File: config.mk
export PLATFORM = asap7
export DESIGN_NAME = ahb_arbiter
export DESIGN_NICKNAME = d
export VERILOG_FILES = /design/src/rtl/ahb_arbiter.sv
export SDC_FILE = /design/constraint.sdc
export NUM_CORES = 1
export LEC_CHECK = 0
export BUFFER_PORTS_ARGS = -buffer_cell BUFx3_ASAP7_75t_R
export CORE_ASPECT_RATIO = 0.9
export CORE_MARGIN = 1
export CORE_UTILIZATION = 55
export CORNER = TC
export CTS_CLUSTER_DIAMETER = 8
export DETAILED_ROUTE_END_ITERATION = 8
export MAX_ROUTING_LAYER = M5
export PLACE_DENSITY = 0.77
export SYNTH_ARGS = -nofsm -noshare
export SYNTH_HDL_FRONTEND = slang
export SYNTH_SLANG_ARGS = --single-unit
File: constraint.sdc
# times in ps, capacitances in fF
create_clock -name HCLK -period 330 [get_ports HCLK]
set_input_delay 33 -clock HCLK [delete_from_list [all_inputs] [get_ports HCLK]]
set_output_delay 33 -clock HCLK [all_outputs]
set_load 2 [all_outputs]
File: src/rtl/ahb_arbiter.sv
// ahb_arbiter: round-robin AHB bus arbiter for up to eight masters.
// Ownership rotates only at burst boundaries (IDLE/NONSEQ edges). An owner
// may keep the bus for at most MAX_TENURE beats while others are waiting.
// With no requests, the bus is parked on DEFAULT_MASTER.
// Optional feature macro: AHB_ARB_LOCK_EN adds the LOCKED state, honours
// HLOCK, and drives HMASTLOCK. Without the macro, HLOCK is ignored and
// HMASTLOCK is 0.
module ahb_arbiter #(
    parameter int NUM_MASTERS    = 4,
    parameter int DEFAULT_MASTER = 0,
    parameter int MAX_TENURE     = 16
) (
    input  logic                   HCLK,
    input  logic                   HRESETn,
    input  logic [NUM_MASTERS-1:0] HBUSREQ,
    input  logic [NUM_MASTERS-1:0] HLOCK,
    input  logic [1:0]             HTRANS,
    input  logic                   HREADY,
    output logic [NUM_MASTERS-1:0] HGRANT,
    output logic [2:0]             HMASTER,
    output logic                   HMASTLOCK
);

    localparam int                     IDX_W        = (NUM_MASTERS > 1) ? $clog2(NUM_MASTERS) : 1;
    localparam logic [IDX_W-1:0]       DEF_IDX      = IDX_W'(DEFAULT_MASTER);
    localparam logic [NUM_MASTERS-1:0] DEF_OH       = NUM_MASTERS'(1) << DEFAULT_MASTER;
    localparam logic [7:0]             TENURE_LIMIT = 8'(MAX_TENURE);
    localparam logic [1:0]             HTRANS_IDLE   = 2'b00;
    localparam logic [1:0]             HTRANS_NONSEQ = 2'b10;

`ifdef AHB_ARB_LOCK_EN
    typedef enum logic [1:0] {ST_PARK, ST_OWN, ST_LOCKED} state_e;
`else
    typedef enum logic [1:0] {ST_PARK, ST_OWN} state_e;
`endif

    state_e                 state_q, state_d;
    logic [IDX_W-1:0]       grant_idx_q, grant_idx_d;
    logic [NUM_MASTERS-1:0] hgrant_q, hgrant_d;
    logic [IDX_W-1:0]       hmaster_q;
    logic                   hmastlock_q;
    logic [7:0]             tenure_cnt_q, tenure_cnt_d;

    logic [IDX_W-1:0]       sel_idx, cand_idx;
    logic                   sel_found;
    logic                   boundary, beat, own_req, others_req, any_req;
    logic                   tenure_hit, lock_cur, arb_point;

    // Qualifiers for the bus state seen at this edge
    assign boundary   = (HTRANS == HTRANS_IDLE) || (HTRANS == HTRANS_NONSEQ);
    assign beat       = HTRANS[1];
    assign own_req    = |(HBUSREQ & hgrant_q);
    assign others_req = |(HBUSREQ & ~hgrant_q);
    assign any_req    = |HBUSREQ;
    assign tenure_hit = (tenure_cnt_q >= TENURE_LIMIT);

`ifdef AHB_ARB_LOCK_EN
    assign lock_cur = HLOCK[grant_idx_q];
`else
    logic hlock_unused;
    assign hlock_unused = ^HLOCK;
    assign lock_cur     = 1'b0;
`endif

    // Round-robin search starting after the current owner; owner is checked last
    always_comb begin
        // NOTE: every variable written here gets a default first, so no latch is inferred.
        sel_idx   = DEF_IDX;
        sel_found = 1'b0;
        cand_idx  = '0;
        for (int k = 1; k <= NUM_MASTERS; k++) begin
            cand_idx = IDX_W'((int'(grant_idx_q) + k) % NUM_MASTERS);
            if (!sel_found && HBUSREQ[cand_idx]) begin
                sel_idx   = cand_idx;
                sel_found = 1'b1;
            end
        end
    end

    // Arbitration decision, next owner, next state and next tenure count
    always_comb begin
        state_d     = state_q;
        grant_idx_d = grant_idx_q;
        arb_point   = 1'b0;
        case (state_q)
            ST_PARK: arb_point = boundary;
            ST_OWN: begin
`ifdef AHB_ARB_LOCK_EN
                if (lock_cur)
                    state_d = ST_LOCKED;
                else
`endif
                    arb_point = boundary && (!own_req || (tenure_hit && others_req));
            end
`ifdef AHB_ARB_LOCK_EN
            ST_LOCKED: begin
                if (boundary && !lock_cur)
                    state_d = ST_OWN;
            end
`endif
            default: state_d = ST_PARK;
        endcase

        if (arb_point) begin
            grant_idx_d = sel_idx;
            state_d     = any_req ? ST_OWN : ST_PARK;
        end

        if (grant_idx_d != grant_idx_q)
            tenure_cnt_d = 8'd0;
        else if (beat && (tenure_cnt_q != 8'hFF))
            tenure_cnt_d = tenure_cnt_q + 8'd1;
        else
            tenure_cnt_d = tenure_cnt_q;

        hgrant_d              = '0;
        hgrant_d[grant_idx_d] = 1'b1;
    end

    // Registered FSM and outputs; everything freezes while HREADY is low
    always_ff @(posedge HCLK or negedge HRESETn) begin
        if (!HRESETn) begin
            state_q      <= ST_PARK;
            grant_idx_q  <= DEF_IDX;
            hgrant_q     <= DEF_OH;
            hmaster_q    <= DEF_IDX;
            hmastlock_q  <= 1'b0;
            tenure_cnt_q <= 8'd0;
        end else if (HREADY) begin
            // NOTE: non-blocking assignments so every register samples pre-edge values.
            state_q      <= state_d;
            grant_idx_q  <= grant_idx_d;
            hgrant_q     <= hgrant_d;
            hmaster_q    <= grant_idx_q;
            hmastlock_q  <= lock_cur;
            tenure_cnt_q <= tenure_cnt_d;
        end
    end

    assign HGRANT    = hgrant_q;
    assign HMASTER   = 3'(hmaster_q);
    assign HMASTLOCK = hmastlock_q;

endmodule

==> results.md, run 1 <==
- Status: finished, final reports clean
- Post-synth ARST share: 100.0%
- Measured slew at the worst slew-check pin: 104.7 ps
- Layout cell share with drive strength beyond 1: 29.12%
- Cell area after synthesis: 18.65 µm²
- Sequential power share: 32.8%
- DRC: 0
- H-tree depth: 1
- FF-to-FF End: tenure_cnt_q[5]
- Reg2Reg Launch Point: grant_idx_q[1]
- GP Congestion: 0.5339
- Worst Path Max Fanout: 11
- Compound-Gate Fraction of Synth Area: 26.43%
- Post-route ant nets: 0
- Hold Vio Cnt, Final: 0
- Final core utilization: 65.80%
- Netlist cell types: 34
- Clk network pwr share: 10.6%
- Pwr dens: 13080 mW/mm²
- Ys Warns: 1
- Synth area leader: DFFASRHQNx1
- # rows: 20
- Area of the multi-input gates: 10.02 µm²
- CTS tree: built
- TritonRoute pass-1 iters: 4
- Largest vdd supply drop: 0.002989 V
- Antenna cells: 0
- XOR/XNOR Fraction of Synth Area: 0%
- R2R Setup Slk: 6 ps
- Sequential fraction of the synthesis area: 34.56%
- Largest family of logic cells by synthesized area: simple AND/OR/NAND/NOR gates
- Type of the worst setup path: register to register
- Worst r2r path cells: 7
- Average routed wire per standard cell: 1.527 µm
- Worst Path Required: 357 ps
- Final setup viols: 0
- NumNets Final: 196
- Syn-to-layout area delta: 16.26%
- Syn avg cell area: 0.1243 µm²
- Primary FF master, synth: DFFASRHQNx1
- Clock Latency Late Sink: 44 ps
- Worst hold margin: 9.198 ps
- Total CTS buffers: 3
- Total number of vias: 1447
- Clk buf depth: 2
- Ranking of synthesized cells by area: DFFASRHQNx1, AO21x1, INVx1
- RSZ-0062 raised after global routing: no
- IO Count: 21
- Design internal power: 164.9 µW
- Initial Utilization: 56.59%
- Max-Cap Viols: 0
- Filler cell count: 182
- Comb power frac: 56.6%
- Dpl hpwl: 263.1 µm
- Worst-path clk slew: 28 ps
- Chip width: 8.137 µm
- Grt total ovfl: 0
- Pleak: 0.01517 µW
- Top-area cell type share of the netlist area: 34.56%
- CTS sink cnt: 17
- FF+latch area: 6.444 µm²
- Post-synthesis simple-gate area fraction: 27.29%
- Post-CTS Setup Repair Bufs: 0
- Arrival @ worst endpoint: 351 ps
- Adder and majority gate portion of the synthesized area: 0%
- First-pass GRT wire length: 568 µm
- Die area: 61.21 µm²
- Fin. max-slew vios: 0
- Clk_skew: 3.872 ps
- Psw: 118.7 µW
- Total track usage: 9.118%
- Critical Path End Type: register
- Worst Hold Class: primary input to asynchronous set/reset pin
- Max-Slew Margin vs Limit: 67.27%
- Total core area: 32.95 µm²
- Vias in the first global route: 1322
- Die height: 7.523 µm
- Gate Count Post-Synth: 150
- Vias/cell: 6.518
- Port bufs: 14
- Post-Route WL: 339 µm
- Root Buffer: BUFx2
- Sw Share: 41.84%
- Tcrit/Tclk final: 98.03%
- Setup TNS: 0 ps
- Largest net degree at the start of global routing: 20
- Iter 0 DRT Violations: 20
- #FFs+latches synth: 17
- Max Fclk: 3091 MHz
- Crit path time final: 323.5 ps
- CP Launch Type: register
[synth_stat cells (2+ instances only)]
| library cell | number |
|---|---|
| AOI22x1 | 2 |
| AO21x1 | 12 |
| INVx1 | 24 |
| OR2x2 | 5 |
| AND2x2 | 4 |
| BUFx2 | 6 |
| NOR2x1 | 6 |
| AO21x2 | 3 |
| AND5x1 | 4 |
| AO22x1 | 2 |
| AND4x1 | 5 |
| OR3x1 | 9 |
| BUFx6f | 3 |
| AO221x1 | 2 |
| DFFASRHQNx1 | 17 |
| AO32x1 | 2 |
| NAND2x1 | 9 |
| OAI21x1 | 4 |
| BUFx3 | 2 |
| OR4x1 | 4 |
| OA21x2 | 9 |
| AOI21x1 | 4 |
[state kept, by name, indices dropped and copies added (netlist names)]
signal,flops
hmaster_q,2
state_q,1
tenure_cnt_q,8
HGRANT,4
grant_idx_q,2
[cell families after synthesis]
| logic type | count (synthesis) |
|---|---|
| DFF | 17 |
| and+or+nand+nor | 52 |
| other | 2 |
| buffers and inverters | 35 |
| AOI/OAI and AO/OA | 44 |
[cell usage in the layout (no fill, tap or decap), types with 2 or more instances in the layout]
master       Yosys  layout
AO21x1          12      12
DFFASRHQNx1     17      17
AO32x1           2       2
TIEHIx1          1      17
TIELOx1          1       2
INVx1           24      24
OA21x2           9       9
NOR2x1           6       6
AND5x1           4       4
AO22x1           2       2
OR3x1            9       9
OR2x2            5       5
AO221x1          2       2
OR4x1            4       4
AND4x1           5       5
AND2x2           4       4
BUFx2            6       7
OAI21x1          4       4
AO21x2           3       3
NAND2x1          9       9
BUFx3            2      19
AOI21x1          4       4
AOI22x1          2       2
[worst max path at each step]
stage                              start               to  slack [ps]  cells after the start
after global placement    grant_idx_q[1]  tenure_cnt_q[2]          18                      7
after floorplan                HGRANT[0]  tenure_cnt_q[5]          29                      8
after detailed placement  grant_idx_q[1]  tenure_cnt_q[2]          15                      7
after CTS                 grant_idx_q[1]  tenure_cnt_q[5]          10                      7
final                     grant_idx_q[1]  tenure_cnt_q[5]           6                      7
after global routing      grant_idx_q[1]  tenure_cnt_q[5]           2                      7
[critical path, cell delays in order (launching register included)]
cell	delay (ps)
DFFASRHQNx1	93
OR2x2	37
OR3x1	30
OA21x2	26
AND4x2	27
NAND2x2	28
AND5x1	46
AO21x2	18
[what timing repair did]
item	CTS	global route
gates resized for setup	0	0
hold buffers	3	0
endpoints found under the hold margin	17	0
[stage by stage]
step	power [µW]	setup WS, ps	std cells	area [µm²]
global placement	251.4	17.68	215	21.17
CTS	284.2	9.897	222	21.68
detailed placement	253.9	14.53	215	21.17
floorplan	225.0	28.86	167	19.39
global route	295.3	1.993	222	21.68
finish	283.6	6.496	222	21.68
[routing by layer]
metal  vias up  wire length, µm  track usage [%]  share of wire (%)
M7           -                0                -                  0
M1         568                -                -                  -
M4          13               34            2.352                 10
M5           0                7            1.617                2.1
M6           0                0                -                  0
M3          88              170            13.91                 50
M2         778              127            16.19                 37
[power groups by stage]
| stage | Combinational (µW) | Clock (µW) | Sequential, µW |
|---|---|---|---|
| 2_1_floorplan | 137 | 0 | 88.2 |
| 3_3_place_gp | 157 | 0 | 94.2 |
| 3_5_place_dp | 159 | 0 | 94.7 |
| 4_1_cts | 160 | 30.9 | 92.8 |
| 5_1_grt | 168 | 33.1 | 94.1 |
| 6_report | 160 | 30.1 | 93.1 |
[area by class of cell]
type                       instances  share of cell area, %
tap                               40                  5.380
clock buffer                       4                  1.345
multi-input combinational         96                  46.20
tie                               19                  3.833
timing repair buffer              22                  8.675
inverter                          24                  4.842
sequential                        17                  29.72
Note: power is estimated with default switching activity, not from simulation.
==> run 2: changes to the inputs <==
Settings changed: CORE_UTILIZATION 55 to 52.
Clock period 330 ps to 275 ps, I/O delays scaled along.
==> run 2 against run 1 <==
Largest power group unchanged. Via count rose by 17%. Utilization rose by 10 points. Clock-buffer cell count did not move. The run now ends with negative setup slack unresolved. Sequential power rose by 13%. Die area rose by 4.3%. Worst setup slack got worse by 38 ps. Global-route usage rose by 2.6 points. Non-clock buffer count rose by 36. Flip-flop and latch count did not move. Total power rose by 49%. Largest cell class unchanged. Clock power rose by 25%. Critical path type unchanged.
==> results.md, run 2 (synthesized netlist as in run 1, its figures left out) <==
- Pre-CTS setup slack: -41.75 ps (-56.28 ps)
- Clk buf depth: 2 (unchanged)
- CTS sink cnt: 17 (unchanged)
- Die area: 63.84 µm² (+4.3%)
- Critical-path top delay cell: DFFASRHQNx1
- Port bufs: 14 (unchanged)
- Syn-to-layout area delta: 37.76%
- RSZ-0062 raised after global routing: yes
- Max-Slew Margin vs Limit: 67.23% (about the same)
- CP Launch Type: register
- Largest net degree at the start of global routing: 20 (unchanged)
- Final worst slack: -31.79 ps (-38.28 ps)
- Vias/cell: 6.514 (about the same)
- Post-Route WL: 416 µm (+23%)
- Crit path largest cell delay: 71 ps (-22 ps)
- Worst Path Max Fanout: 6 (-5)
- Max Fclk: 3260 MHz (+5.4%)
- Total CTS buffers: 3 (unchanged)
- Pwr dens: 16450 mW/mm² (+26%)
- Vias in the first global route: 1625 (+23%)
- Cell Chain, Critical Path: AO22x1 > AO221x1 > AO221x1 > AND4x2 > BUFx3 > AOI21x1 > OA21x2 > AO32x1
- Commonest non-fill, non-tap cells in the layout: BUFx3, INVx1, DFFASRHQNx1, TIEHIx1, AO21x1
- Antenna cells: 0 (unchanged)
- TritonRoute pass-1 iters: 3 (-1)
- Leading cell type in the layout, fill and taps excluded: BUFx3
- Average routed wire per standard cell: 1.606 µm (+5.2%)
- Clk_skew: 3.498 ps (-0.3740 ps)
- Worst Hold Class: primary input to register
- Worst Path Required: 303 ps (-54 ps)
- Measured slew at the worst slew-check pin: 104.9 ps (+0.1122 ps)
- First-pass GRT wire length: 727 µm (+28%)
- NumNets Final: 233 (+19%)
- Layout cell share with drive strength beyond 1: 42.47% (+13 points)
- Final setup viols: 14 (+14)
- Largest vdd supply drop: 0.003955 V (+32%)
- Most flop-heavy register: tenure_cnt_q
- Pleak: 0.02106 µW (+39%)
- Total number of vias: 1687 (+17%)
- Type of the worst setup path: register to register
- Status: complete, but fails checks
- Tcrit/Tclk final: 111.6% (+14 points)
- Iter 0 DRT Violations: 25 (+25%)
- CTS tree: built
- Grt total ovfl: 0 (unchanged)
- Worst-path clk slew: 30 ps (about the same)
- Clock Latency Late Sink: 45 ps (+2 ps)
- Max reg flops: 8 (unchanged)
- R2R Setup Slk: -32 ps (-38 ps)
- Fin. max-slew vios: 0 (unchanged)
- Chip width: 8.312 µm (+2.2%)
- Placed Area: 24.41 µm² (+15%)
- Violated checks: negative setup slack
- Root Buffer: BUFx2
- Die height: 7.681 µm (+2.1%)
- Critical Path End Type: register
- Design Area, Final: 25.69 µm² (+18%)
- Arrival @ worst endpoint: 335 ps (-16 ps)
- H-tree depth: 1 (unchanged)
- GP Congestion: 0.5613 (+5.1%)
- Hold Vio Cnt, Final: 0 (unchanged)
- Total core area: 33.83 µm² (+2.7%)
- IO Count: 21 (unchanged)
- Initial Utilization: 55.13% (-1.5 points)
- Max-Cap Viols: 0 (unchanged)
- DRC: 0 (unchanged)
- Most common cell on crit path: AO221x1
- Post-route ant nets: 0 (unchanged)
- Crit path time final: 306.8 ps (-16.72 ps)
- Total track usage: 11.76% (+2.6 points)
- # rows: 20 (unchanged)
- Filler cell count: 176 (-3.3%)
- Dpl hpwl: 314.2 µm (+19%)
## run 2: changes by cell type in the layout (fill, tap and decap cells not counted), moves of 3 or more
cell    previous run  this run
BUFx6f             0         3
AND5x1             4         1
BUFx3             19        53
AND5x2             0         3
## run 2: where the power goes
part           internal (µW)  total, µW  switching, µW
Combinational            152        280            128
Sequential              89.2        105           15.7
Clock                   14.8       37.6           22.8
## run 2: timing repair
item                                    4_1_cts  5_1_grt
pin swaps                                     8        8
setup buffers                                 8        0
hold buffers                                  2        0
resized for setup                             0        0
endpoints found under the setup margin       14       14
cloned                                        1        0
hold endpoints to repair                     17        0
## run 2: layer usage
layer | routed length [µm] | global-route usage [%]
M2 | 145 | 20.63
M4 | 47 | 2.444
M5 | 13 | 3.112
M7 | 0 | -
M6 | 0 | -
M3 | 210 | 17.84
## run 2: worst paths after layout
| path | start | end | cells after the start |
|---|---|---|---|
| setup / recovery | HGRANT[0] | HGRANT[1] | 8 |
| hold / removal | HTRANS[0] | state_q[0] | 3 |
| setup reg to reg | HGRANT[0] | HGRANT[1] | 8 |
| hold reg to reg | hmaster_q[0] | hmaster_q[0] | 2 |
| max in group asynchronous | HRESETn | HGRANT[0] | 3 |
| min in group asynchronous | HRESETn | state_q[0] | 3 |
## run 2: worst max-delay path, delay by kind of cell, from the launching register on
family	cells	cell delay (ps)
AO/OA/AOI/OAI	6	164
buffers and inverters	1	23
flip-flops	1	71
AND/OR/NAND/NOR	1	31
## run 2: final cells by class
class                   instances  area (µm²)  area share, %
flip-flops and latches         17       6.444          25.09
repair buffers                 58       5.220          20.32
tie cells                      19      0.8311          3.235
inverters                      24       1.050          4.086
multi-input cells              97       10.69          41.60
clock buffers                   4      0.2916          1.135
well taps                      40       1.166          4.540
## run 2: through the flow
stage	std cells	TNS [ps]	utilization (%)	total power [µW]	hold slack (ps)
2_1_floorplan	167	-143.0	-	275.6	0.8324
3_3_place_gp	244	-374.7	72.16	355.4	31.58
3_5_place_dp	244	-444.1	72.16	360.6	31.78
4_1_cts	259	-326.4	75.95	421.7	4.376
5_1_grt	259	-448.5	75.95	437.8	2.424
6_report	259	-350.7	75.95	422.5	5.662
==> run 3: changes to the inputs <==
==> constraint.sdc (replaced) <==
# times in ps, capacitances in fF
create_clock -name HCLK -period 275 [get_ports HCLK]
set_input_delay 41.25 -clock HCLK [delete_from_list [all_inputs] [get_ports HCLK]]
set_output_delay 41.25 -clock HCLK [all_outputs]
set_load 2 [all_outputs]
==> run 3 against run 2 <==
The flow still finishes with violations (negative setup slack). Combinational power is essentially flat. Global-route usage shrank 1.1 points. Sequential power is essentially flat. First-iteration DRC count grew 68%. Critical path depth grew 2. Cell count is the same. Via count shrank 6.2%. Flip-flop and latch count is the same. Fmax is essentially flat. Clock-buffer cell count is the same. Highest routed layer unchanged.
==> results.md, run 3 (synthesized netlist as in run 1, its figures left out) <==
- Status: complete, but fails checks
- Violated checks: negative setup slack
- IO Count: 21 (unchanged)
- Critical Path End Type: register
- Clk buf depth: 2 (unchanged)
- Non-Filler Instances: 259 (unchanged)
- Worst r2r path cells: 10 (+2)
- Total track usage: 10.65% (-1.1 points)
- # rows: 20 (unchanged)
- Crit path time final: 306.9 ps (+0.1469 ps)
- Post-CTS resize count: 0 (unchanged)
- Syn-to-layout area delta: 37.53%
- Antenna cells: 0 (unchanged)
- Max-Cap Viols: 0 (unchanged)
- Final worst slack: -31.93 ps (-0.1469 ps)
- Most flop-heavy register: tenure_cnt_q
- Initial Utilization: 55.13% (unchanged)
- Chip width: 8.312 µm (unchanged)
- Worst Path Required: 300 ps (-3 ps)
- CTS tree: built
- DRC: 0 (unchanged)
- FF-to-FF End: HGRANT[2]
- Total core area: 33.83 µm² (unchanged)
- Max Fclk: 3258 MHz (about the same)
- RSZ-0062 raised after global routing: yes
- Hold Vio Cnt, Final: 0 (unchanged)
- Total number of vias: 1583 (-6.2%)
- Cells after DPL: 247 (+1.2%)
- Pwr dens: 16440 mW/mm² (about the same)
- Worst Path Max Fanout: 6 (unchanged)
- Worst Setup SP: grant_idx_q[1]
- Largest vdd supply drop: 0.004193 V (+6.0%)
- Crit path largest cell delay: 69 ps (-2 ps)
- Type of the worst setup path: register to register
- GP Congestion: 0.5578 (-0.62%)
- Worst Setup EP: HGRANT[2]
- Dpl hpwl: 302.8 µm (-3.6%)
- CP Launch Type: register
- Critical-path top delay cell: DFFASRHQNx1
- Average routed wire per standard cell: 1.514 µm (-5.8%)
- Vias/cell: 6.112 (-6.2%)
- Port bufs: 14 (unchanged)
- Max reg flops: 8 (unchanged)
- Clk_skew: 3.162 ps (-0.3365 ps)
- Reg2Reg Launch Point: grant_idx_q[1]
- Worst Hold Class: primary input to asynchronous set/reset pin
- Layout cell share with drive strength beyond 1: 42.47% (unchanged)
- Arrival @ worst endpoint: 332 ps (-3 ps)
- Max-Slew Margin vs Limit: 67.30% (+0.070 points)
- CTS sink cnt: 17 (unchanged)
- Fin. max-slew vios: 0 (unchanged)
- NumNets Final: 233 (unchanged)
- Design Power: 421.8 µW (-0.18%)
- Grt total ovfl: 0 (unchanged)
- Iter 0 DRT Violations: 42 (+68%)
- Tcrit/Tclk final: 111.6% (about the same)
- Leading cell type in the layout, fill and taps excluded: BUFx3
- H-tree depth: 1 (unchanged)
- First-pass GRT wire length: 674 µm (-7.3%)
- Commonest non-fill, non-tap cells in the layout: BUFx3, INVx1, DFFASRHQNx1, TIEHIx1, AO21x1
- Post-Route WL: 392 µm (-5.8%)
- Die area: 63.84 µm² (unchanged)
- Measured slew at the worst slew-check pin: 104.6 ps (-0.2225 ps)
- TritonRoute pass-1 iters: 3 (unchanged)
- Die height: 7.681 µm (unchanged)
- Pleak: 0.02103 µW (-0.17%)
- Vias in the first global route: 1545 (-4.9%)
- Root Buffer: BUFx2
- Worst-path clk slew: 29 ps (about the same)
- Post-route ant nets: 0 (unchanged)
- Cell Chain, Critical Path: BUFx6f > OR2x2 > OR3x1 > OA21x2 > AND4x2 > BUFx3 > AOI21x1 > OA21x2 > BUFx3 > OAI22x1
- Largest net degree at the start of global routing: 20 (unchanged)
- Final setup viols: 14 (unchanged)
- Clock Latency Late Sink: 44 ps (about the same)
- R2R Setup Slk: -32 ps (about the same)
- Filler cell count: 177 (+0.57%)
- Total CTS buffers: 3 (unchanged)
-- run 3: cell types whose count changed in the layout (fill, tap and decap cells not counted) --
cell	delta
BUFx3	+2
BUFx2	-1
BUFx6f	-1
-- run 3: worst min path at each step --
stage | start | endpoint | slack, ps | cells after the start
global placement | HRESETn | state_q[0] | 45 | 1
CTS | HRESETn | state_q[0] | 7 | 2
global route | HRESETn | state_q[0] | 6 | 2
finish | HRESETn | state_q[0] | 7 | 2
floorplan | HRESETn | HGRANT[0] | 15 | 0
detailed placement | HRESETn | state_q[0] | 45 | 1
-- run 3: what timing repair did --
item | 4_1_cts | 5_1_grt
hold buffers | 1 | 0
setup endpoints to repair | 14 | 14
setup buffers | 5 | 1
pin swaps | 11 | 4
cloned | 1 | 0
endpoints found under the hold margin | 17 | 0
-- run 3: critical path: cells and delay by family, from the launching register on --
kind                   cells  cell delay (ps)
and+or+nand+nor            3               84
AOI/OAI and AO/OA          4               65
DFF                        1               69
buffers and inverters      3               69
-- run 3: area by class of cell --
cell class / count / area, µm² / area share, %
repair buffers: 58 / 5.176 / 20.18
clock buffers: 4 / 0.2916 / 1.137
inverters: 24 / 1.050 / 4.093
flip-flops and latches: 17 / 6.444 / 25.13
tie cells: 19 / 0.8311 / 3.240
well taps: 40 / 1.166 / 4.548
multi-input cells: 97 / 10.69 / 41.67
-- run 3: metal layers --
metal / up-vias / GRT usage (%) / routed length, µm
M1: 643 / - / -
M4: 12 / 2.642 / 28
M5: 0 / 1.729 / 10
M3: 70 / 16.16 / 192
M7: - / - / 0
M6: 0 / - / 0
M2: 858 / 19.21 / 161
-- run 3: stage by stage --
step | hold slack (ps) | setup WS (ps) | setup TNS [ps] | util [%] | area (µm²)
6_report | 6.708 | -31.93 | -326.1 | 75.82 | 25.65
3_5_place_dp | 45.23 | -43.17 | -448.8 | 72.76 | 24.61
5_1_grt | 5.787 | -39.04 | -425.7 | 75.82 | 25.65
2_1_floorplan | 14.58 | -22.55 | -143.0 | - | 20.03
4_1_cts | 7.058 | -31.78 | -314.9 | 75.56 | 25.56
3_3_place_gp | 45.41 | -38.18 | -382.9 | 72.76 | 24.61
-- run 3: where the power goes --
part           internal (µW)  switching (µW)
logic                    153             126
clock network           14.8            22.3
registers               89.2            16.2
total                    257             165
